===== src/rtl/mini_mips_pkg.sv =====
// Shared Mini-MIPS definitions: fetch-state encoding, default fetch constants
// and instruction field widths used by the fetch stage.
package mini_mips_pkg;

  localparam logic [1:0] S_IDLE  = 2'd0;
  localparam logic [1:0] S_FETCH = 2'd1;
  localparam logic [1:0] S_HOLD  = 2'd2;
  localparam logic [1:0] S_HALT  = 2'd3;

  localparam logic [31:0] DEF_RESET_PC  = 32'h0000_0000;
  localparam logic [31:0] DEF_HALT_WORD = 32'hFFFF_FFFF;

  // inst[25:0] is the J-type target index, inst[15:0] the I-type immediate
  localparam int unsigned JUMP_IDX_W = 26;
  localparam int unsigned IMM_W      = 16;

  function automatic logic [31:0] sext_imm(input logic [IMM_W-1:0] imm);
    return {{(32 - IMM_W){imm[IMM_W-1]}}, imm};
  endfunction

endpackage


===== src/rtl/next_pc_logic.sv =====
// Combinational next-PC selection: JR > J > taken branch > sequential.
module next_pc_logic
  import mini_mips_pkg::*;
#(
  parameter int unsigned ADDR_W = 32
) (
  input  logic [ADDR_W-1:0] pc_plus1,
  input  logic [31:0]       inst,
  input  logic [31:0]       jr_target,
  input  logic              jump,
  input  logic              jump_reg,
  input  logic              branch,
  input  logic              alu_zero,
  output logic [ADDR_W-1:0] next_pc
);

  logic [ADDR_W-1:0] jump_target;
  logic [ADDR_W-1:0] branch_target;
  logic [31:0]       imm_ext;
  logic [5:0]        unused_opcode;

  assign unused_opcode = inst[31:26];

  // Narrow address spaces take the jump index alone; wide ones keep the upper pc_plus1 bits.
  generate
    if (ADDR_W > JUMP_IDX_W) begin : g_wide
      assign jump_target = {pc_plus1[ADDR_W-1:JUMP_IDX_W], inst[JUMP_IDX_W-1:0]};
    end else begin : g_narrow
      assign jump_target = inst[ADDR_W-1:0];
    end
  endgenerate

  assign imm_ext       = sext_imm(inst[IMM_W-1:0]);
  assign branch_target = pc_plus1 + imm_ext[ADDR_W-1:0];

  always_comb begin
    next_pc = pc_plus1;
    if (jump && jump_reg) begin
      next_pc = jr_target[ADDR_W-1:0];
    end else if (jump) begin
      next_pc = jump_target;
    end else if (branch && alu_zero) begin
      next_pc = branch_target;
    end
  end

endmodule


===== src/rtl/instruction_fetch.sv =====
// Mini-MIPS fetch stage: PC, instruction-memory handshake and commit-time PC update.
// Optional halt-word detection is enabled by defining IFETCH_HALT_EN.
module instruction_fetch
  import mini_mips_pkg::*;
#(
  parameter int unsigned       ADDR_W    = 32,
  parameter logic [ADDR_W-1:0] RESET_PC  = DEF_RESET_PC[ADDR_W-1:0],
  parameter logic [31:0]       HALT_WORD = DEF_HALT_WORD
) (
  input  logic              clk,
  input  logic              rst,
  output logic              imem_req,
  output logic [ADDR_W-1:0] imem_addr,
  input  logic              imem_rvalid,
  input  logic [31:0]       imem_rdata,
  output logic [31:0]       inst,
  output logic              inst_valid,
  output logic [ADDR_W-1:0] pc,
  output logic [ADDR_W-1:0] pc_plus1,
  input  logic              commit,
  input  logic              jump,
  input  logic              jump_reg,
  input  logic              branch,
  input  logic              alu_zero,
  input  logic [31:0]       jr_target,
  output logic              halted
);

  logic [1:0]        state;
  logic [ADDR_W-1:0] next_pc;

  assign pc_plus1  = pc + ADDR_W'(1);
  assign imem_req  = (state == S_FETCH);
  assign imem_addr = pc;

  next_pc_logic #(
    .ADDR_W (ADDR_W)
  ) u_next_pc (
    .pc_plus1  (pc_plus1),
    .inst      (inst),
    .jr_target (jr_target),
    .jump      (jump),
    .jump_reg  (jump_reg),
    .branch    (branch),
    .alu_zero  (alu_zero),
    .next_pc   (next_pc)
  );

`ifdef IFETCH_HALT_EN
  logic halted_q;

  assign halted = halted_q;

  always_ff @(posedge clk or posedge rst) begin
    if (rst) begin
      state      <= S_IDLE;
      pc         <= RESET_PC;
      inst       <= '0;
      inst_valid <= 1'b0;
      halted_q   <= 1'b0;
    end else begin
      case (state)
        S_IDLE:  state <= S_FETCH;
        S_FETCH: begin
          if (imem_rvalid) begin
            inst       <= imem_rdata;
            inst_valid <= 1'b1;
            state      <= S_HOLD;
          end
        end
        S_HOLD: begin
          if (commit) begin
            inst_valid <= 1'b0;
            // A committed halt word freezes pc and stops all further requests
            if (inst == HALT_WORD) begin
              halted_q <= 1'b1;
              state    <= S_HALT;
            end else begin
              pc    <= next_pc;
              state <= S_FETCH;
            end
          end
        end
        S_HALT:  state <= S_HALT;
        default: state <= S_IDLE;
      endcase
    end
  end
`else
  localparam logic [31:0] unused_halt_word = HALT_WORD;

  assign halted = 1'b0;

  always_ff @(posedge clk or posedge rst) begin
    if (rst) begin
      state      <= S_IDLE;
      pc         <= RESET_PC;
      inst       <= '0;
      inst_valid <= 1'b0;
    end else begin
      case (state)
        S_IDLE:  state <= S_FETCH;
        S_FETCH: begin
          if (imem_rvalid) begin
            inst       <= imem_rdata;
            inst_valid <= 1'b1;
            state      <= S_HOLD;
          end
        end
        S_HOLD: begin
          if (commit) begin
            pc         <= next_pc;
            inst_valid <= 1'b0;
            state      <= S_FETCH;
          end
        end
        default: state <= S_IDLE;
      endcase
    end
  end
`endif

endmodule

===== config.mk =====
export PLATFORM = asap7
export DESIGN_NAME = instruction_fetch
export DESIGN_NICKNAME = d
export VERILOG_FILES = /design/src/rtl/mini_mips_pkg.sv /design/src/rtl/next_pc_logic.sv /design/src/rtl/instruction_fetch.sv
export SDC_FILE = /design/constraint.sdc
export NUM_CORES = 1
export LEC_CHECK = 0
export ABC_AREA = 1
export BUFFER_PORTS_ARGS = -buffer_cell BUFx2_ASAP7_75t_R
export CAP_MARGIN = 0
export CORE_ASPECT_RATIO = 1.25
export CORE_MARGIN = 1
export CORE_UTILIZATION = 51
export CORNER = TC
export DETAILED_ROUTE_END_ITERATION = 16
export GPL_TIMING_DRIVEN = 0
export HOLD_SLACK_MARGIN = 15.0
export PLACE_DENSITY_LB_ADDON = 0.3
export SYNTH_ARGS = -nofsm -noshare
export SYNTH_HDL_FRONTEND = slang
export SYNTH_SLANG_ARGS = --single-unit

===== constraint.sdc =====
# times in ps, capacitances in fF
create_clock -name clk -period 415 [get_ports clk]
set_clock_uncertainty 5 [all_clocks]
set_input_delay 83 -clock clk [delete_from_list [all_inputs] [get_ports clk]]
set_output_delay 83 -clock clk [all_outputs]
set_load 2 [all_outputs]

===== asap7_excerpts/config.mk =====
# Some lines of asap7/config.mk
# A value set with ?= is a default, which the design's own settings replace.
export DONT_USE_CELLS          = *x1p*_ASAP7* *xp*_ASAP7*
export DONT_USE_CELLS          += SDF* ICG*
export IO_PLACER_H             ?= M4
export IO_PLACER_V             ?= M5
export PLACE_DENSITY ?= 0.60
export MIN_ROUTING_LAYER       ?= M2
export MIN_CLK_ROUTING_LAYER   ?= M4
export MAX_ROUTING_LAYER       ?= M7

===== asap7_excerpts/tech.lef =====
# Some lines of asap7/lef/asap7_tech_1x_201209.lef
LAYER M1
  TYPE ROUTING ;
  DIRECTION VERTICAL ;
  PITCH 0.036 ;
  WIDTH 0.018 ;
END M1
LAYER M2
  TYPE ROUTING ;
  DIRECTION HORIZONTAL ;
  WIDTH 0.018 ;
  PITCH 0.045 0.036 ;
END M2
LAYER M3
  TYPE ROUTING ;
  DIRECTION VERTICAL ;
  PITCH 0.036 ;
  WIDTH 0.018 ;
END M3
LAYER M4
  TYPE ROUTING ;
  DIRECTION HORIZONTAL ;
  PITCH 0.048 ;
  WIDTH 0.024 ;
END M4
LAYER M5
  TYPE ROUTING ;
  DIRECTION VERTICAL ;
  PITCH 0.048 ;
  WIDTH 0.024 ;
END M5
LAYER M6
  TYPE ROUTING ;
  DIRECTION HORIZONTAL ;
  PITCH 0.064 ;
  WIDTH 0.032 ;
END M6
LAYER M7
  TYPE ROUTING ;
  DIRECTION VERTICAL ;
  PITCH 0.064 ;
  WIDTH 0.032 ;
  TYPE ROUTING ;
  DIRECTION VERTICAL ;
END M7
# Some lines of asap7/lef/asap7sc7p5t_28_R_1x_220121a.lef
SITE asap7sc7p5t
  CLASS CORE ;
  SIZE 0.054 BY 0.270 ;
END asap7sc7p5t

===== asap7_excerpts/setRC.tcl =====
# Some lines of asap7/setRC.tcl
# kohm/um and fF/um, for estimates until the routed wires are extracted.
set_layer_rc -layer M2 -resistance 4.62311E-02 -capacitance 1.84542E-01
set_layer_rc -layer M3 -resistance 3.63251E-02 -capacitance 1.53955E-01
set_layer_rc -layer M4 -resistance 2.03083E-02 -capacitance 1.89434E-01
set_layer_rc -layer M5 -resistance 1.93005E-02 -capacitance 1.71593E-01
set_layer_rc -layer M6 -resistance 1.18619E-02 -capacitance 1.76146E-01
set_layer_rc -layer M7 -resistance 1.25311E-02 -capacitance 1.47030E-01
set_wire_rc -signal -resistance 3.23151E-02 -capacitance 1.73323E-01
set_wire_rc -clock -resistance 5.13971E-02 -capacitance 1.44549E-01

===== asap7_excerpts/cells.lib =====
/* Excerpt of the cell library that the flow read, with its values unchanged. It holds, for a
   selection of cell families, the type with the most instances after synthesis (run 1). It also
   covers part of the worst setup path after synthesis (run 1). Delay tables are given for some arcs
   of that path. Further tables are examples, with their first few index points only. Units and
   nominal conditions, the same in each file, are given once. Everything else is left out. */
/* asap7/lib/NLDM/asap7sc7p5t_INVBUF_RVT_TT_nldm_220122.lib.gz */
library (asap7sc7p5t_INVBUF_RVT_TT_nldm_211120) {
  delay_model : table_lookup;
  capacitive_load_unit (1,ff);
  leakage_power_unit : "1pW";
  time_unit : "1ps";
  voltage_unit : "1V";
  nom_temperature : 25;
  nom_voltage : 0.7;
  operating_conditions (PVT_0P7V_25C) {
    process : 1;
    temperature : 25;
    voltage : 0.7;
  }
  cell (INVx1_ASAP7_75t_R) {
    area : 0.04374;
    leakage_power () {
      value : 51.1588;
    }
    pin (Y) {
      direction : output;
      function : "!A";
      max_capacitance : 46.08;
    }
    pin (A) {
      direction : input;
      capacitance : 0.619928;
      rise_capacitance : 0.619928;
      fall_capacitance : 0.619647;
    }
  }
}
/* asap7/lib/NLDM/asap7sc7p5t_SIMPLE_RVT_TT_nldm_211120.lib.gz */
library (asap7sc7p5t_SIMPLE_RVT_TT_nldm_211120) {
  lu_table_template (delay_template_7x7_x1) {
    variable_1 : input_net_transition;
    variable_2 : total_output_net_capacitance;
  }
  power_lut_template (power_template_7x7_x1) {
    variable_1 : input_transition_time;
    variable_2 : total_output_net_capacitance;
  }
  cell (NAND2x1_ASAP7_75t_R) {
    area : 0.08748;
    leakage_power () {
      value : 91.2355;
    }
    pin (Y) {
      direction : output;
      function : "(!A) + (!B)";
      max_capacitance : 46.08;
      timing () {
        related_pin : "A";
        timing_sense : negative_unate;
        timing_type : combinational;
        cell_rise (delay_template_7x7_x1) {
          index_1 ("5, 10, 20, 40, 80, 160, 320");
          index_2 ("0.72, 1.44, 2.88, 5.76, 11.52, 23.04, 46.08");
          values ( \
            "10.3771, 13.3413, 19.1228, 30.5845, 53.379, 98.8811, 189.833", \
            "12.0925, 15.154, 20.9162, 32.3863, 55.2153, 100.62, 191.583", \
            "15.7507, 18.7545, 24.5881, 36.0576, 58.8838, 104.254, 195.214", \
            "21.3315, 25.3203, 32.1452, 43.7216, 66.2966, 111.945, 202.613", \
            "29.1912, 34.8475, 43.9521, 58.3469, 81.6269, 126.7, 217.199", \
            "40.4332, 48.1528, 60.5689, 80.4883, 110.823, 157.212, 247.532", \
            "57.4361, 67.6185, 84.5849, 111.54, 153.242, 214.379, 309.309" \
          );
        }
      }
      internal_power () {
        related_pin : "B";
        rise_power (power_template_7x7_x1) {
          index_1 ("5, 10, 20");
          index_2 ("0.72, 1.44, 2.88");
          values ( \
            "0.193895, 0.201608, 0.207855", \
            "0.186267, 0.19231, 0.1993", \
            "0.178721, 0.183319, 0.190284" \
          );
        }
      }
    }
    pin (A) {
      direction : input;
      capacitance : 0.990183;
      rise_capacitance : 0.990183;
      fall_capacitance : 0.953971;
    }
    pin (B) {
      direction : input;
      capacitance : 0.990331;
      rise_capacitance : 0.988843;
      fall_capacitance : 0.990331;
    }
  }
  cell (NOR2x1_ASAP7_75t_R) {
    area : 0.08748;
    leakage_power () {
      value : 82.0628;
    }
    pin (Y) {
      direction : output;
      function : "(!A * !B)";
      max_capacitance : 46.08;
      internal_power () {
        related_pin : "B";
        rise_power (power_template_7x7_x1) {
          index_1 ("5, 10, 20");
          index_2 ("0.72, 1.44, 2.88");
          values ( \
            "0.228081, 0.232551, 0.235763", \
            "0.22085, 0.227728, 0.229636", \
            "0.215885, 0.21955, 0.223622" \
          );
        }
      }
    }
    pin (A) {
      direction : input;
      capacitance : 1.00136;
      rise_capacitance : 0.963743;
      fall_capacitance : 1.00136;
    }
    pin (B) {
      direction : input;
      capacitance : 1.01718;
      rise_capacitance : 1.01718;
      fall_capacitance : 1.01471;
    }
  }
  cell (NOR2x2_ASAP7_75t_R) {
    area : 0.1458;
    pin (Y) {
      direction : output;
      function : "(!A * !B)";
      max_capacitance : 92.16;
      timing () {
        related_pin : "B";
        timing_sense : negative_unate;
        timing_type : combinational;
        cell_rise (delay_template_7x7_x1) {
          index_1 ("5, 10, 20, 40, 80, 160, 320");
          index_2 ("1.44, 2.88, 5.76, 11.52, 23.04, 46.08, 92.16");
          values ( \
            "8.34589, 11.2507, 17.0118, 28.2723, 50.7796, 95.738, 185.601", \
            "9.89096, 12.8734, 18.6496, 29.9308, 52.5435, 97.4514, 187.264", \
            "12.4282, 16.01, 21.7877, 33.1574, 55.6265, 100.49, 190.381", \
            "15.8227, 20.4957, 27.949, 39.6375, 62.1807, 107.256, 196.874", \
            "20.1114, 26.5314, 36.6688, 52.0416, 75.9927, 120.925, 210.315", \
            "25.5267, 34.1195, 47.5992, 68.4126, 100.217, 147.987, 238.288", \
            "32.1251, 43.3743, 61.5303, 89.5269, 132.023, 196.224, 293.337" \
          );
        }
      }
    }
    pin (A) {
      direction : input;
      capacitance : 1.93079;
      rise_capacitance : 1.86264;
      fall_capacitance : 1.93079;
    }
    pin (B) {
      direction : input;
      capacitance : 2.05083;
      rise_capacitance : 2.05083;
      fall_capacitance : 2.04352;
    }
  }
}

-- The excerpt's cells in the synthesized netlist (run 1)
- instances and area (cell type ; count ; area (µm²)):
    INVx1 ; 164 ; 7.173
    NOR2x1 ; 125 ; 10.935
    NAND2x1 ; 118 ; 10.323
    NOR2x2 ; 21 ; 3.062
    types not in the excerpt (32) ; 627 ; 86.882
    total ; 1055 ; 118.375

-- Worst setup path after synthesis (run 1), arc by arc
OpenSTA, ideal clock, no wires.
- path kind: register to register
- launch clock arrival: 0.0 ps
- arc by arc (cell type ; pins ; edge in and out ; slew at the input (ps) ; load (fF) ; cell delay (ps) ; output arrival (ps)):
    DFFASRHQNx1 ; CLK->QN ; rise->rise ; 0.0 ; 6.31 ; 79.7 ; 79.7
    NOR2x2 ; A->Y ; rise->fall ; 67.8 ; 5.49 ; 34.0 ; 113.7
    NAND2x2 ; A->Y ; fall->rise ; 36.5 ; 10.58 ; 40.5 ; 154.2
    NOR2x2 ; A->Y ; rise->fall ; 56.4 ; 4.99 ; 30.1 ; 184.3
    BUFx6f ; A->Y ; fall->fall ; 32.2 ; 9.10 ; 29.4 ; 213.8
    AOI21x1 ; A2->Y ; fall->rise ; 15.6 ; 2.98 ; 22.0 ; 235.8
    NOR2x2 ; A->Y ; rise->fall ; 36.7 ; 3.99 ; 23.3 ; 259.0
    XOR2x2 ; A->Y ; fall->rise ; 24.7 ; 4.03 ; 44.7 ; 303.7
    AND2x4 ; A->Y ; rise->rise ; 23.9 ; 2.11 ; 22.3 ; 326.0
    INVx1 ; A->Y ; rise->fall ; 10.2 ; 2.04 ; 12.2 ; 338.2
    NOR2x2 ; B->Y ; fall->rise ; 16.0 ; 2.45 ; 13.8 ; 352.0
    INVx2 ; A->Y ; rise->fall ; 17.6 ; 2.38 ; 11.1 ; 363.1
    OAI21x1 ; A1->Y ; fall->rise ; 12.0 ; 3.41 ; 23.1 ; 386.2
    AND2x2 ; B->Y ; rise->rise ; 38.2 ; 0.95 ; 27.5 ; 413.7
    OAI21x1 ; A2->Y ; rise->fall ; 10.6 ; 0.95 ; 10.0 ; 423.6
    NAND2x1 ; A->Y ; fall->rise ; 16.0 ; 0.96 ; 15.3 ; 439.0
    AOI21x1 ; A2->Y ; rise->fall ; 16.8 ; 0.95 ; 11.1 ; 450.0
    OAI21x1 ; A2->Y ; fall->rise ; 17.7 ; 0.56 ; 12.9 ; 463.0
- arrival: 463.0 ps
- data required time: 384.9 ps
- slack: -78.1 ps

==> qor.log, run 1 <==
[outcome] result of the run finished, violations left
[outcome] violated checks negative setup slack
[timing] final period utilization 116%
[clocking] H-tree lvl count 3
[synthesis] Synth top area share 21.5%
[global_routing] global-route total usage across every layer 13.9%
[worst_setup_path] Bufs and invs on worst path 6
[worst_hold_path] startpoint of the most critical hold path imem_rdata[23]
[pwr] Total Power Consumption 3.31 mW
[pwr] maximum VDD drop 7.15 mV
[synthesis] average size of a mapped cell 0.112 µm²
[floorplan] Chip Width 15.6 µm
[worst_setup_path] category of the critical setup timing path reg2reg
[timing] clock period minus worst slack 482 ps
[synthesis] xor/xnor share of the synthesized area 5.83%
[synthesis] Adder-Cell Fraction of Synth Area 0.456%
[global_routing] first-pass GRT wire length 5.17 mm
[floorplan] area of the core 227 µm²
[placed_design] count of input and output buffers 200
[global_routing] busiest layer in global routing M3
[synthesis] dominant combinational cell family by area after synthesis compound AO/OA/AOI/OAI gates
[worst_setup_path] RR Endpoint imem_addr[23]
[drt] number of DRC violations after detailed-routing iteration 0 144
[timing] f_max 2.08 GHz
[worst_setup_path] Crit path largest cell delay 66 ps
[clocking] clock sink total 67
[worst_setup_path] number of cells traversed by the worst register-to-register path 20
[synthesis] Yosys warnings 1
[pwr] switching share of total power 52.4%
[synthesis] share of the yosys chip area belonging to registers 21.5%
[clocking] total CTS buffers 9
[floorplan] Core Rows 62
[placed_design] placer's final routability congestion estimate 0.613
[worst_hold_path] Endpoint, Worst Hold inst[23]
[pwr] clock network fraction of design power 4.2%
[clocking] clock insertion delay at the later pin of the skew report 69 ps
[drt] via count normalized by instance count 6.90
[pwr] Sequential Power Share 12.6%
[worst_setup_path] kind of cell adding the most delay to the critical path simple AND/OR/NAND/NOR gates
[worst_setup_path] number of cells on the critical path 20
[global_routing] M3 demand-to-capacity share in global routing 30.8%
[clocking] Max clock buf depth 2
[cells_and_area] diode count 0
[synthesis] leading post-synthesis cells by instance count 164 x INVx1_ASAP7_75t_R, 125 x NOR2x1_ASAP7_75t_R, 118 x NAND2x1_ASAP7_75t_R
[floorplan] area of the die 297 µm²
[worst_setup_path] Crit Path Max Fanout 5
[timing] final setup fails 48
[floorplan] effective utilization at floorplan 52.2%
[placed_design] estimated wirelength of the detail-placed design 2.80 mm
[synthesis] area leader, netlist DFFASRHQNx1_ASAP7_75t_R
[drt] vias after detailed routing 10912
[synthesis] cell count after synthesis 1055
[global_routing] routing usage on M2 28.3%
[cells_and_area] fraction of final layout cells sized beyond drive strength 1 45.3%
[worst_setup_path] arrival time of the worst setup path 526 ps
[synthesis] count of different cell masters after synthesis 36
[clocking] TritonCTS clock tree built
[synthesis] post-synth design cell area 118 µm²
[worst_setup_path] kind of launch point of the worst setup path register
[pwr] Leak Pwr 125 nW
[worst_setup_path] start of the worst register-to-register path imem_addr[0]
[drt] final routed wirelength across all metal layers 3.55 mm
[pwr] internal power summed over all cells 1.58 mW
[pwr] Logic pwr share 83.1%
[flow_run] max-capacitance violation count 0
[timing] RSZ-0062 raised after global routing true
[timing] Tightest Pin Transition 102 ps
[worst_setup_path] critical path endpoint category register
[pwr] power density over the cells 20800 mW/mm²
[synthesis] ys async rst share 100%
[global_routing] M4 track demand over resource in global routing 3.87%
[worst_setup_path] worst-case register-to-register setup slack -67 ps
[timing] Max transition margin 68.0%
[global_routing] via count of the first global-routing pass 9650
[pwr] Sw Pwr 1.74 mW
[drt] final antenna-violating net count 0
[drt] DR DRC count 0
[worst_setup_path] cell chain of the critical path BUFx3 > NOR2x2 > NAND2x2 > NOR2x2 > BUFx6f > INVx3 > NAND2x2 > NOR2x1 > NOR2x1 > BUFx3 > BUFx3 > NAND2x1 > NOR2x1 > NAND3x1 > INVx2 > OAI21x1 > AOI21x1 > OAI21x1 > AOI21x1 > OAI21x1
[drt] Wirelength per Cell 2.24 µm
[global_routing] leftover overflow at the end of global routing 0
[cells_and_area] Area Growth Syn to Fin 34.6%
[worst_setup_path] worst-path cell with the longest stage delay DFFASRHQNx1_ASAP7_75t_R
[floorplan] total I/O pin count 203
[clocking] Clock Tree Root BUFx4_ASAP7_75t_R
[worst_hold_path] worst hold path class in2reg
[synthesis] most instantiated library cell after synthesis INVx1_ASAP7_75t_R
[timing] count of endpoints failing hold in the final timing report 0
[cells_and_area] # nets final 1526
[global_routing] largest net degree at the start of global routing 30
[synthesis] share of the synthesized area in compound gates (AO/OA/AOI/OAI) 31.4%
[timing] max-slew violation count 0
[synthesis] simple-gate share of the synthesized area 29.6%
[drt] first-pass detailed-route iteration total 4
[synthesis] Top FF cell, synth DFFASRHQNx1_ASAP7_75t_R
[clocking] clock transition time at the flip-flop clock pins of the worst setup and hold paths 31 ps
[synthesis] FF+latch count, synth 67
[worst_setup_path] critical path data required time 460 ps
[synthesis] top area cells in the synthesized netlist DFFASRHQNx1_ASAP7_75t_R 21%, OAI21x1_ASAP7_75t_R 11%, NOR2x1_ASAP7_75t_R 9.2%, NAND2x1_ASAP7_75t_R 8.7%, AOI21x1_ASAP7_75t_R 7.3%
[worst_hold_path] Hold Crit Depth 2
[timing] final worst slack -66.7 ps
[cells_and_area] post-layout utilization of the core 70.2%
[floorplan] die height 19.0 µm
-- area by class of cell --
| cell class | count | area (µm²) |
|---|---|---|
| flip-flops and latches | 67 | 25.4 |
| inverters | 174 | 8.46 |
| tie cells | 68 | 2.97 |
| fillers | 1176 | 67.6 |
| clock buffers | 9 | 0.919 |
| clock inverters | 7 | 1.36 |
| repair buffers | 320 | 28.2 |
| plain buffers | 73 | 5.51 |
| well taps | 124 | 3.62 |
| multi-input cells | 739 | 82.9 |
-- layer usage --
metal,vias to the layer above,wire length [µm]
M7,-,0
M6,0,0
M5,2,148
M4,126,450
M3,857,1890
M2,5865,1060
M1,4062,-
-- cell usage in the layout (no fill, tap or decap), drive strengths merged, types with 42 or more instances in the layout --
cell         n
NOR2       146
XOR2        42
BUF        402
TIEHI       67
INV        178
OAI21      113
AO21        79
AOI21       74
DFFASRHQN   67
NAND2      128
-- power by group through the flow --
| stage | Clock, mW | Sequential (mW) | Combinational (mW) |
|---|---|---|---|
| 3_5_place_dp | 0 | 0.436 | 2.31 |
| 2_1_floorplan | 0 | 0.422 | 1.89 |
| 5_1_grt | 0.145 | 0.424 | 2.85 |
| 4_1_cts | 0.137 | 0.416 | 2.54 |
| 6_report | 0.141 | 0.419 | 2.75 |
| 3_3_place_gp | 0 | 0.436 | 2.29 |
-- logic make-up (layout without fill, tap and decap cells) --
| kind of cell | count (synthesis) | in the layout |
|---|---|---|
| compound gates | 337 | 337 |
| xor+xnor | 43 | 43 |
| fa+ha+maj | 3 | 3 |
| buf+inv | 247 | 583 |
| flops | 67 | 67 |
| other cells | 2 | 68 |
| simple gates | 356 | 356 |
-- what timing repair did --
action	CTS	global route
setup buffers	73	48
hold buffers	0	0
setup endpoints to repair	54	55
cloned	1	0
pin swaps	90	101
gates resized for setup	76	82
-- worst max path at each step --
stage                 startpoint            end  slack [ps]
finish              imem_addr[0]  imem_addr[23]         -67
global route        imem_addr[0]  imem_addr[28]         -83
CTS                 imem_addr[0]  imem_addr[25]         -61
detailed placement  imem_addr[0]  imem_addr[30]        -112
global placement    imem_addr[0]  imem_addr[30]        -110
floorplan           imem_addr[0]  imem_addr[30]         -70
-- worst reg2reg max path: stages (launching register included) --
cell and delay (ps):
DFFASRHQNx1_ASAP7_75t_R 66, BUFx3_ASAP7_75t_R 25, NOR2x2_ASAP7_75t_R 16, NAND2x2_ASAP7_75t_R 26
NOR2x2_ASAP7_75t_R 29, BUFx6f_ASAP7_75t_R 30, INVx3_ASAP7_75t_R 13, NAND2x2_ASAP7_75t_R 14
NOR2x1_ASAP7_75t_R 19, NOR2x1_ASAP7_75t_R 19, BUFx3_ASAP7_75t_R 22, BUFx3_ASAP7_75t_R 17
NAND2x1_ASAP7_75t_R 13, NOR2x1_ASAP7_75t_R 19, NAND3x1_ASAP7_75t_R 32, INVx2_ASAP7_75t_R 14
OAI21x1_ASAP7_75t_R 21, AOI21x1_ASAP7_75t_R 15, OAI21x1_ASAP7_75t_R 21, AOI21x1_ASAP7_75t_R 14
OAI21x1_ASAP7_75t_R 14
-- registers in the layout, summed over array words and instances, names as in the netlist --
register	flops
inst	32
inst_valid	1
state	2
imem_addr	32
-- stage by stage --
step / cells / hold WS (ps) / area [µm²] / setup TNS, ps / setup WS [ps]
after global placement: 1445 / 63.5 / 140 / -2205 / -110
after floorplan: 1121 / 58.7 / 122 / -1381 / -70.4
after detailed placement: 1447 / 63.4 / 140 / -2238 / -112
final: 1581 / 24.1 / 159 / -1933 / -66.7
after CTS: 1537 / 25.5 / 152 / -1532 / -60.6
after global routing: 1581 / 20.6 / 159 / -2540 / -83.1
Power figures use the tool's default switching activity.
==> inputs of run 2 (changes only) <==
--- a/config.mk
+++ b/config.mk
@@ -16,6 +16,7 @@
 export GPL_TIMING_DRIVEN = 0
 export HOLD_SLACK_MARGIN = 15.0
 export PLACE_DENSITY_LB_ADDON = 0.3
+export RECOVER_POWER = 25
 export SYNTH_ARGS = -nofsm -noshare
 export SYNTH_HDL_FRONTEND = slang
 export SYNTH_SLANG_ARGS = --single-unit
==> constraint.sdc (replaced) <==
# times in ps, capacitances in fF
create_clock -name clk -period 415 [get_ports clk]
set_clock_uncertainty 5 [all_clocks]
set_input_delay 41.5 -clock clk [delete_from_list [all_inputs] [get_ports clk]]
set_output_delay 41.5 -clock clk [all_outputs]
set_load 2 [all_outputs]
==> qor.log, run 2 (synthesized netlist as in run 1, its figures left out) <==
[outcome] result of the run finished, violations left
[clocking] clock sink total 67 [unchanged]
[timing] final worst slack -69.7 ps [-3.04 ps]
[clocking] TritonCTS clock tree built
[flow_run] max-capacitance violation count 0 [unchanged]
[timing] clock period minus worst slack 485 ps [+3.04 ps]
[floorplan] Chip Width 15.6 µm [unchanged]
[clocking] total CTS buffers 9 [unchanged]
[clocking] H-tree lvl count 3 [unchanged]
[cells_and_area] diode count 0 [unchanged]
[floorplan] Core Rows 62 [unchanged]
[cells_and_area] Finished Cell Area 160 µm² [+0.33%]
[drt] DR DRC count 0 [unchanged]
[cells_and_area] area taken by flip-flops and latches 25.4 µm² [unchanged]
[worst_setup_path] kind of launch point of the worst setup path register
[clocking] Clock Tree Root BUFx4_ASAP7_75t_R
[drt] number of DRC violations after detailed-routing iteration 0 128 [-11%]
[timing] sum of negative setup slack -1463 ps [+470 ps]
[global_routing] routing usage on M2 28.5% [+0.24 points]
[global_routing] M3 demand-to-capacity share in global routing 32.0% [+1.2 points]
[cells_and_area] # nets final 1592 [+4.3%]
[placed_design] estimated wirelength of the detail-placed design 2.80 mm [unchanged]
[drt] first-pass detailed-route iteration total 4 [unchanged]
[worst_setup_path] arrival time of the worst setup path 526 ps [about the same]
[timing] RSZ-0062 raised after global routing true
[global_routing] first-pass GRT wire length 5.29 mm [+2.4%]
[clocking] Max clock buf depth 2 [unchanged]
[timing] f_max 2.06 GHz [-0.63%]
[drt] Wirelength per Cell 2.14 µm [-4.7%]
[cells_and_area] Area Growth Syn to Fin 35.0%
[clocking] clock transition time at the flip-flop clock pins of the worst setup and hold paths 29 ps [-2 ps]
[worst_setup_path] Crit Path Max Fanout 3 [-2]
[pwr] maximum VDD drop 7.16 mV [+0.22%]
[worst_hold_path] worst hold path class in2reg
[timing] Max transition margin 50.9% [-17 points]
[cells_and_area] highest-count cells in the layout ignoring fill and taps 372 x BUFx2_ASAP7_75t_R, 143 x INVx1_ASAP7_75t_R, 113 x NOR2x1_ASAP7_75t_R, 113 x OAI21x1_ASAP7_75t_R, 98 x NAND2x1_ASAP7_75t_R
[global_routing] M4 track demand over resource in global routing 3.77% [-0.11 points]
[placed_design] placer's final routability congestion estimate 0.613 [unchanged]
[outcome] violated checks negative setup slack
[floorplan] die height 19.0 µm [unchanged]
[pwr] Leak Pwr 120 nW [-4.0%]
[cells_and_area] fraction of final layout cells sized beyond drive strength 1 45.9% [+0.60 points]
[drt] via count normalized by instance count 6.73 [-2.4%]
[timing] count of endpoints failing hold in the final timing report 0 [unchanged]
[pwr] power density over the cells 19900 mW/mm² [-4.4%]
[cells_and_area] filler cell count in the final layout 1181 [+0.43%]
[timing] final period utilization 117% [+0.73 points]
[placed_design] Post-Place Cell Area 140 µm² [unchanged]
[cells_and_area] most frequent standard cell in the layout excluding fill and tap cells BUFx2_ASAP7_75t_R
[clocking] clock insertion delay at the later pin of the skew report 67 ps [-2 ps]
[drt] final antenna-violating net count 0 [unchanged]
[global_routing] largest net degree at the start of global routing 30 [unchanged]
[floorplan] total I/O pin count 203 [unchanged]
[placed_design] count of input and output buffers 200 [unchanged]
[global_routing] via count of the first global-routing pass 10199 [+5.7%]
[drt] vias after detailed routing 11090 [+1.6%]
[cells_and_area] multi-input combinational cell area 81.9 µm² [-1.3%]
[worst_setup_path] critical path data required time 456 ps [-3 ps]
[global_routing] leftover overflow at the end of global routing 0 [unchanged]
[drt] final routed wirelength across all metal layers 3.53 mm [-0.68%]
[floorplan] area of the die 297 µm² [unchanged]
[worst_setup_path] category of the critical setup timing path reg2reg
[timing] max-slew violation count 0 [unchanged]
[timing] Tightest Pin Transition 157 ps [+54.7 ps]
[worst_setup_path] critical path endpoint category register
[timing] final setup fails 35 [-27%]
[floorplan] effective utilization at floorplan 52.2% [unchanged]
[floorplan] area of the core 227 µm² [unchanged]
[global_routing] global-route total usage across every layer 14.1% [+0.24 points]
[global_routing] busiest layer in global routing M3
==> run 2: final timing paths <==
path / from / end / slack (ps) / cells past startpoint
min reg2reg: imem_addr[15] / imem_addr[15] / 63 / 1
max: imem_addr[0] / imem_addr[9] / -70 / 17
min: commit / state[1] / 15 / 4
min in group asynchronous: rst / inst[0] / 36 / 4
max in group asynchronous: rst / imem_addr[19] / 234 / 5
max reg2reg: imem_addr[0] / imem_addr[9] / -70 / 17
==> run 2: area by class of cell <==
type                       count  share of cell area (%)
inverter                     174                    5.10
clock inverter                 7                   0.848
tie                           68                    1.86
timing repair buffer         386                    18.8
buffer                        73                    3.41
sequential                    67                    15.9
clock buffer                   9                   0.575
tap                          124                    2.26
multi-input combinational    739                    51.2
==> run 2: repair_timing <==
action                                  in CTS  in global routing
gates cloned                                 1                  0
pin swaps                                   61                 59
gates resized for setup                     24                 52
setup buffers                               41                 31
hold buffers                               111                  0
endpoints found under the setup margin      47                 38
hold endpoints to repair                    78                  0
==> run 2: power breakdown <==
part	switching (mW)	internal (mW)	total [mW]	leakage (nW)
logic	1.51	1.11	2.61	106
registers	0.0985	0.325	0.424	11.7
clock network	0.0893	0.0501	0.139	1.95
==> run 2: through the flow <==
step	hold slack (ps)	util, %	setup WS (ps)	instances	total power, mW
floorplan	44.0	-	-70.4	1121	2.31
global placement	61.1	61.6	-110	1445	2.72
detailed placement	60.3	61.9	-112	1447	2.74
CTS	15.2	68.6	-64.2	1616	3.02
global route	15.4	70.5	-82.7	1647	3.28
finish	15.0	70.5	-69.7	1647	3.18
==> run 2: worst max-delay path, stage by stage, from the launching register on <==
cell and delay [ps]:
DFFASRHQNx1_ASAP7_75t_R 69, BUFx3_ASAP7_75t_R 27, XOR2x2_ASAP7_75t_R 37, INVx2_ASAP7_75t_R 9, FAx1_ASAP7_75t_R 21, BUFx3_ASAP7_75t_R 30
FAx1_ASAP7_75t_R 24, INVx1_ASAP7_75t_R 24, NAND3x1_ASAP7_75t_R 17, AOI21x1_ASAP7_75t_R 21, NAND2x1_ASAP7_75t_R 18, BUFx3_ASAP7_75t_R 22
AOI21x1_ASAP7_75t_R 19, BUFx3_ASAP7_75t_R 23, XOR2x2_ASAP7_75t_R 26, AO221x1_ASAP7_75t_R 33, AO21x1_ASAP7_75t_R 27, OAI21x1_ASAP7_75t_R 9
==> run 2: layer usage <==
layer,vias to the layer above,wire (µm)
M1,4196,-
M2,5955,1050
M3,824,1900
M4,115,440
M5,0,132
M6,0,0
M7,-,0
==> inputs of run 3 (changes only) <==
--- a/config.mk
+++ b/config.mk
@@ -8,9 +8,11 @@
 export ABC_AREA = 1
 export BUFFER_PORTS_ARGS = -buffer_cell BUFx2_ASAP7_75t_R
 export CAP_MARGIN = 0
+export CELL_PAD_IN_SITES_DETAIL_PLACEMENT = 0
+export CELL_PAD_IN_SITES_GLOBAL_PLACEMENT = 1
 export CORE_ASPECT_RATIO = 1.25
 export CORE_MARGIN = 1
-export CORE_UTILIZATION = 51
+export CORE_UTILIZATION = 39
 export CORNER = TC
 export DETAILED_ROUTE_END_ITERATION = 16
 export GPL_TIMING_DRIVEN = 0
==> qor.log, run 3 (synthesized netlist as in run 1, its figures left out) <==
[pwr] power density over the cells 19800 mW/mm² [-0.51%]
[placed_design] estimated wirelength of the detail-placed design 3.07 mm [+9.6%]
[worst_setup_path] cell chain of the critical path BUFx3 > XOR2x2 > INVx2 > FAx1 > BUFx3 > FAx1 > INVx1 > NAND3x1 > AOI21x1 > NAND2x1 > NAND2x2 > AOI21x1 > NOR2x1 > NOR2x1 > XOR2x2 > OAI21x1 > AOI22x1
[timing] max-slew violation count 0 [unchanged]
[timing] final worst slack -64.1 ps [+5.60 ps]
[clocking] TritonCTS clock tree built
[drt] final routed wirelength across all metal layers 3.78 mm [+7.2%]
[placed_design] Post-Place Cell Area 141 µm² [+0.37%]
[worst_setup_path] start of the worst register-to-register path imem_addr[1]
[drt] final antenna-violating net count 0 [unchanged]
[cells_and_area] Finished Cell Area 161 µm² [+0.75%]
[placed_design] Setup Slack @ Placement -119 ps [-7.17 ps]
[floorplan] area of the core 298 µm² [+31%]
[pwr] Total Power Consumption 3.18 mW [+0.23%]
[worst_setup_path] kind of launch point of the worst setup path register
[timing] clock period minus worst slack 479 ps [-5.60 ps]
[cells_and_area] fraction of final layout cells sized beyond drive strength 1 46.7% [+0.82 points]
[global_routing] first-pass GRT wire length 5.63 mm [+6.4%]
[clocking] Clock Tree Root BUFx4_ASAP7_75t_R
[timing] sum of negative setup slack -1215 ps [+248 ps]
[cells_and_area] filler cell count in the final layout 1767 [+50%]
[drt] number of DRC violations after detailed-routing iteration 0 136 [+6.3%]
[worst_setup_path] RR Endpoint imem_addr[19]
[worst_setup_path] worst-path cell with the longest stage delay DFFASRHQNx1_ASAP7_75t_R
[cells_and_area] most frequent standard cell in the layout excluding fill and tap cells BUFx2_ASAP7_75t_R
[cells_and_area] final cell count without fillers 1679 [+1.9%]
[pwr] maximum VDD drop 5.91 mV [-18%]
[timing] f_max 2.09 GHz [+1.2%]
[timing] count of endpoints failing hold in the final timing report 0 [unchanged]
[global_routing] global-route total usage across every layer 12.2% [-2.0 points]
[pwr] Leak Pwr 122 nW [+2.0%]
[clocking] total CTS buffers 9 [unchanged]
[drt] first-pass detailed-route iteration total 4 [unchanged]
[drt] Wirelength per Cell 2.25 µm [+5.2%]
[drt] DR DRC count 0 [unchanged]
[placed_design] # placed instances 1465 [+1.2%]
[worst_setup_path] Crit Path Max Fanout 3 [unchanged]
[drt] vias after detailed routing 10992 [-0.88%]
[global_routing] via count of the first global-routing pass 10338 [+1.4%]
[floorplan] Chip Width 17.6 µm [+13%]
[worst_setup_path] critical path data required time 457 ps [about the same]
[cells_and_area] diode count 0 [unchanged]
[floorplan] area of the die 378 µm² [+27%]
[pwr] internal power summed over all cells 1.49 mW [+0.45%]
[timing] final setup fails 28 [-20%]
[worst_hold_path] startpoint of the most critical hold path commit
[pwr] Sequential Power Share 13.1% [-0.2 points]
[worst_setup_path] worst-case register-to-register setup slack -64 ps [+6 ps]
[clocking] clock sink total 67 [unchanged]
[pwr] Sw Pwr 1.69 mW [about the same]
[timing] Max transition margin 53.7% [+2.8 points]
[placed_design] placer's final routability congestion estimate 0.618 [+0.88%]
[clocking] clock insertion delay at the later pin of the skew report 67 ps [about the same]
[floorplan] total I/O pin count 203 [unchanged]
[worst_setup_path] Crit path largest cell delay 66 ps [-3 ps]
[cells_and_area] Area Growth Syn to Fin 36.1%
[drt] via count normalized by instance count 6.55 [-2.8%]
[worst_hold_path] Endpoint, Worst Hold state[1]
[clocking] H-tree lvl count 3 [unchanged]
[pwr] Logic pwr share 82.7% [+0.4 points]
[outcome] result of the run finished, violations left
[worst_setup_path] critical path endpoint category register
[worst_setup_path] kind of cell adding the most delay to the critical path simple AND/OR/NAND/NOR gates
[global_routing] largest net degree at the start of global routing 31 [+3.3%]
[pwr] clock network fraction of design power 4.1% [-0.3 points]
[floorplan] effective utilization at floorplan 39.7% [-12 points]
[global_routing] leftover overflow at the end of global routing 0 [unchanged]
[floorplan] Core Rows 71 [+15%]
[clocking] clock transition time at the flip-flop clock pins of the worst setup and hold paths 25 ps [-3 ps]
[worst_hold_path] worst hold path class in2reg
[timing] RSZ-0062 raised after global routing true
[timing] WHS 18.6 ps [+3.55 ps]
[cells_and_area] post-layout utilization of the core 54.0% [-16 points]
[cells_and_area] highest-count cells in the layout ignoring fill and taps 375 x BUFx2_ASAP7_75t_R, 141 x INVx1_ASAP7_75t_R, 113 x OAI21x1_ASAP7_75t_R
[placed_design] count of input and output buffers 200 [unchanged]
[pwr] switching share of total power 53.2% [-0.10 points]
[worst_setup_path] Bufs and invs on worst path 4 [-2]
[worst_setup_path] number of cells traversed by the worst register-to-register path 17 [unchanged]
[worst_setup_path] number of cells on the critical path 17 [unchanged]
[cells_and_area] # nets final 1606 [+0.88%]
[floorplan] die height 21.5 µm [+13%]
[clocking] Max clock buf depth 2 [unchanged]
[worst_setup_path] arrival time of the worst setup path 521 ps [-5 ps]
[timing] Tightest Pin Transition 148 ps [-8.85 ps]
[worst_setup_path] category of the critical setup timing path reg2reg
[flow_run] max-capacitance violation count 0 [unchanged]
[outcome] violated checks negative setup slack
[timing] final period utilization 115% [-1.3 points]
[worst_hold_path] Hold Crit Depth 4 [unchanged]
==> run 3: cell count changes in the layout (fill, tap and decap cells not counted), moves of 2 or more <==
cell and delta:
BUFx3_ASAP7_75t_R +16, INVx3_ASAP7_75t_R -6, INVx2_ASAP7_75t_R +4, BUFx2_ASAP7_75t_R +3
INVx4_ASAP7_75t_R +3, BUFx6f_ASAP7_75t_R -2, CKINVDCx6p67_ASAP7_75t_R -2, INVx1_ASAP7_75t_R -2
NAND2x1_ASAP7_75t_R -2, NAND2x2_ASAP7_75t_R +2
==> run 3: worst max-delay path by stage <==
stage	from	end	slack [ps]
3_3_place_gp	imem_addr[0]	imem_addr[30]	-118
5_1_grt	imem_addr[1]	imem_addr[19]	-74
4_1_cts	imem_addr[0]	imem_addr[23]	-68
2_1_floorplan	imem_addr[0]	imem_addr[30]	-70
3_5_place_dp	imem_addr[0]	imem_addr[30]	-119
6_report	imem_addr[1]	imem_addr[19]	-64
==> run 3: final cells by class <==
| type | count | area, µm² | area share [%] |
|---|---|---|---|
| repair buffers | 400 | 31.2 | 19.3 |
| multi-input cells | 739 | 82.2 | 51.0 |
| tie cells | 68 | 2.97 | 1.85 |
| clock inverters | 5 | 0.467 | 0.290 |
| clock buffers | 11 | 1.06 | 0.661 |
| well taps | 142 | 4.14 | 2.57 |
| inverters | 174 | 8.21 | 5.10 |
| flip-flops and latches | 67 | 25.4 | 15.8 |
| plain buffers | 73 | 5.48 | 3.40 |
==> run 3: worst reg2reg max path, stage delays in order, from the launching register on <==
cell	delay [ps]
DFFASRHQNx1_ASAP7_75t_R	66
BUFx3_ASAP7_75t_R	26
XOR2x2_ASAP7_75t_R	36
INVx2_ASAP7_75t_R	10
FAx1_ASAP7_75t_R	22
BUFx3_ASAP7_75t_R	31
FAx1_ASAP7_75t_R	26
INVx1_ASAP7_75t_R	25
NAND3x1_ASAP7_75t_R	17
AOI21x1_ASAP7_75t_R	23
NAND2x1_ASAP7_75t_R	24
NAND2x2_ASAP7_75t_R	27
AOI21x1_ASAP7_75t_R	18
NOR2x1_ASAP7_75t_R	21
NOR2x1_ASAP7_75t_R	15
XOR2x2_ASAP7_75t_R	37
OAI21x1_ASAP7_75t_R	15
AOI22x1_ASAP7_75t_R	17
==> run 3: power by group through the flow <==
| stage | Sequential, mW | Combinational [mW] | Clock (mW) |
|---|---|---|---|
| 2_1_floorplan | 0.422 | 1.89 | 0 |
| 3_3_place_gp | 0.437 | 2.32 | 0 |
| 3_5_place_dp | 0.437 | 2.33 | 0 |
| 4_1_cts | 0.422 | 2.57 | 0.132 |
| 5_1_grt | 0.425 | 2.75 | 0.138 |
| 6_report | 0.419 | 2.63 | 0.131 |
==> run 3: per-layer routing <==
metal / vias up / wire (µm) / track usage (%)
M2: 5976 / 1270 / 25.1
M5: 2 / 130 / 3.25
M4: 115 / 362 / 3.17
M3: 676 / 2010 / 27.2
M1: 4223 / - / -
M6: 0 / 0 / 0
M7: - / 0 / 0
==> run 3: what timing repair did <==
action / in CTS / in global routing
endpoints found under the setup margin: 48 / 38
setup buffers: 65 / 22
hold endpoints to repair: 77 / 0
hold buffers: 111 / 0
pin swaps: 76 / 59
gates resized for setup: 47 / 29
gates cloned: 1 / 0
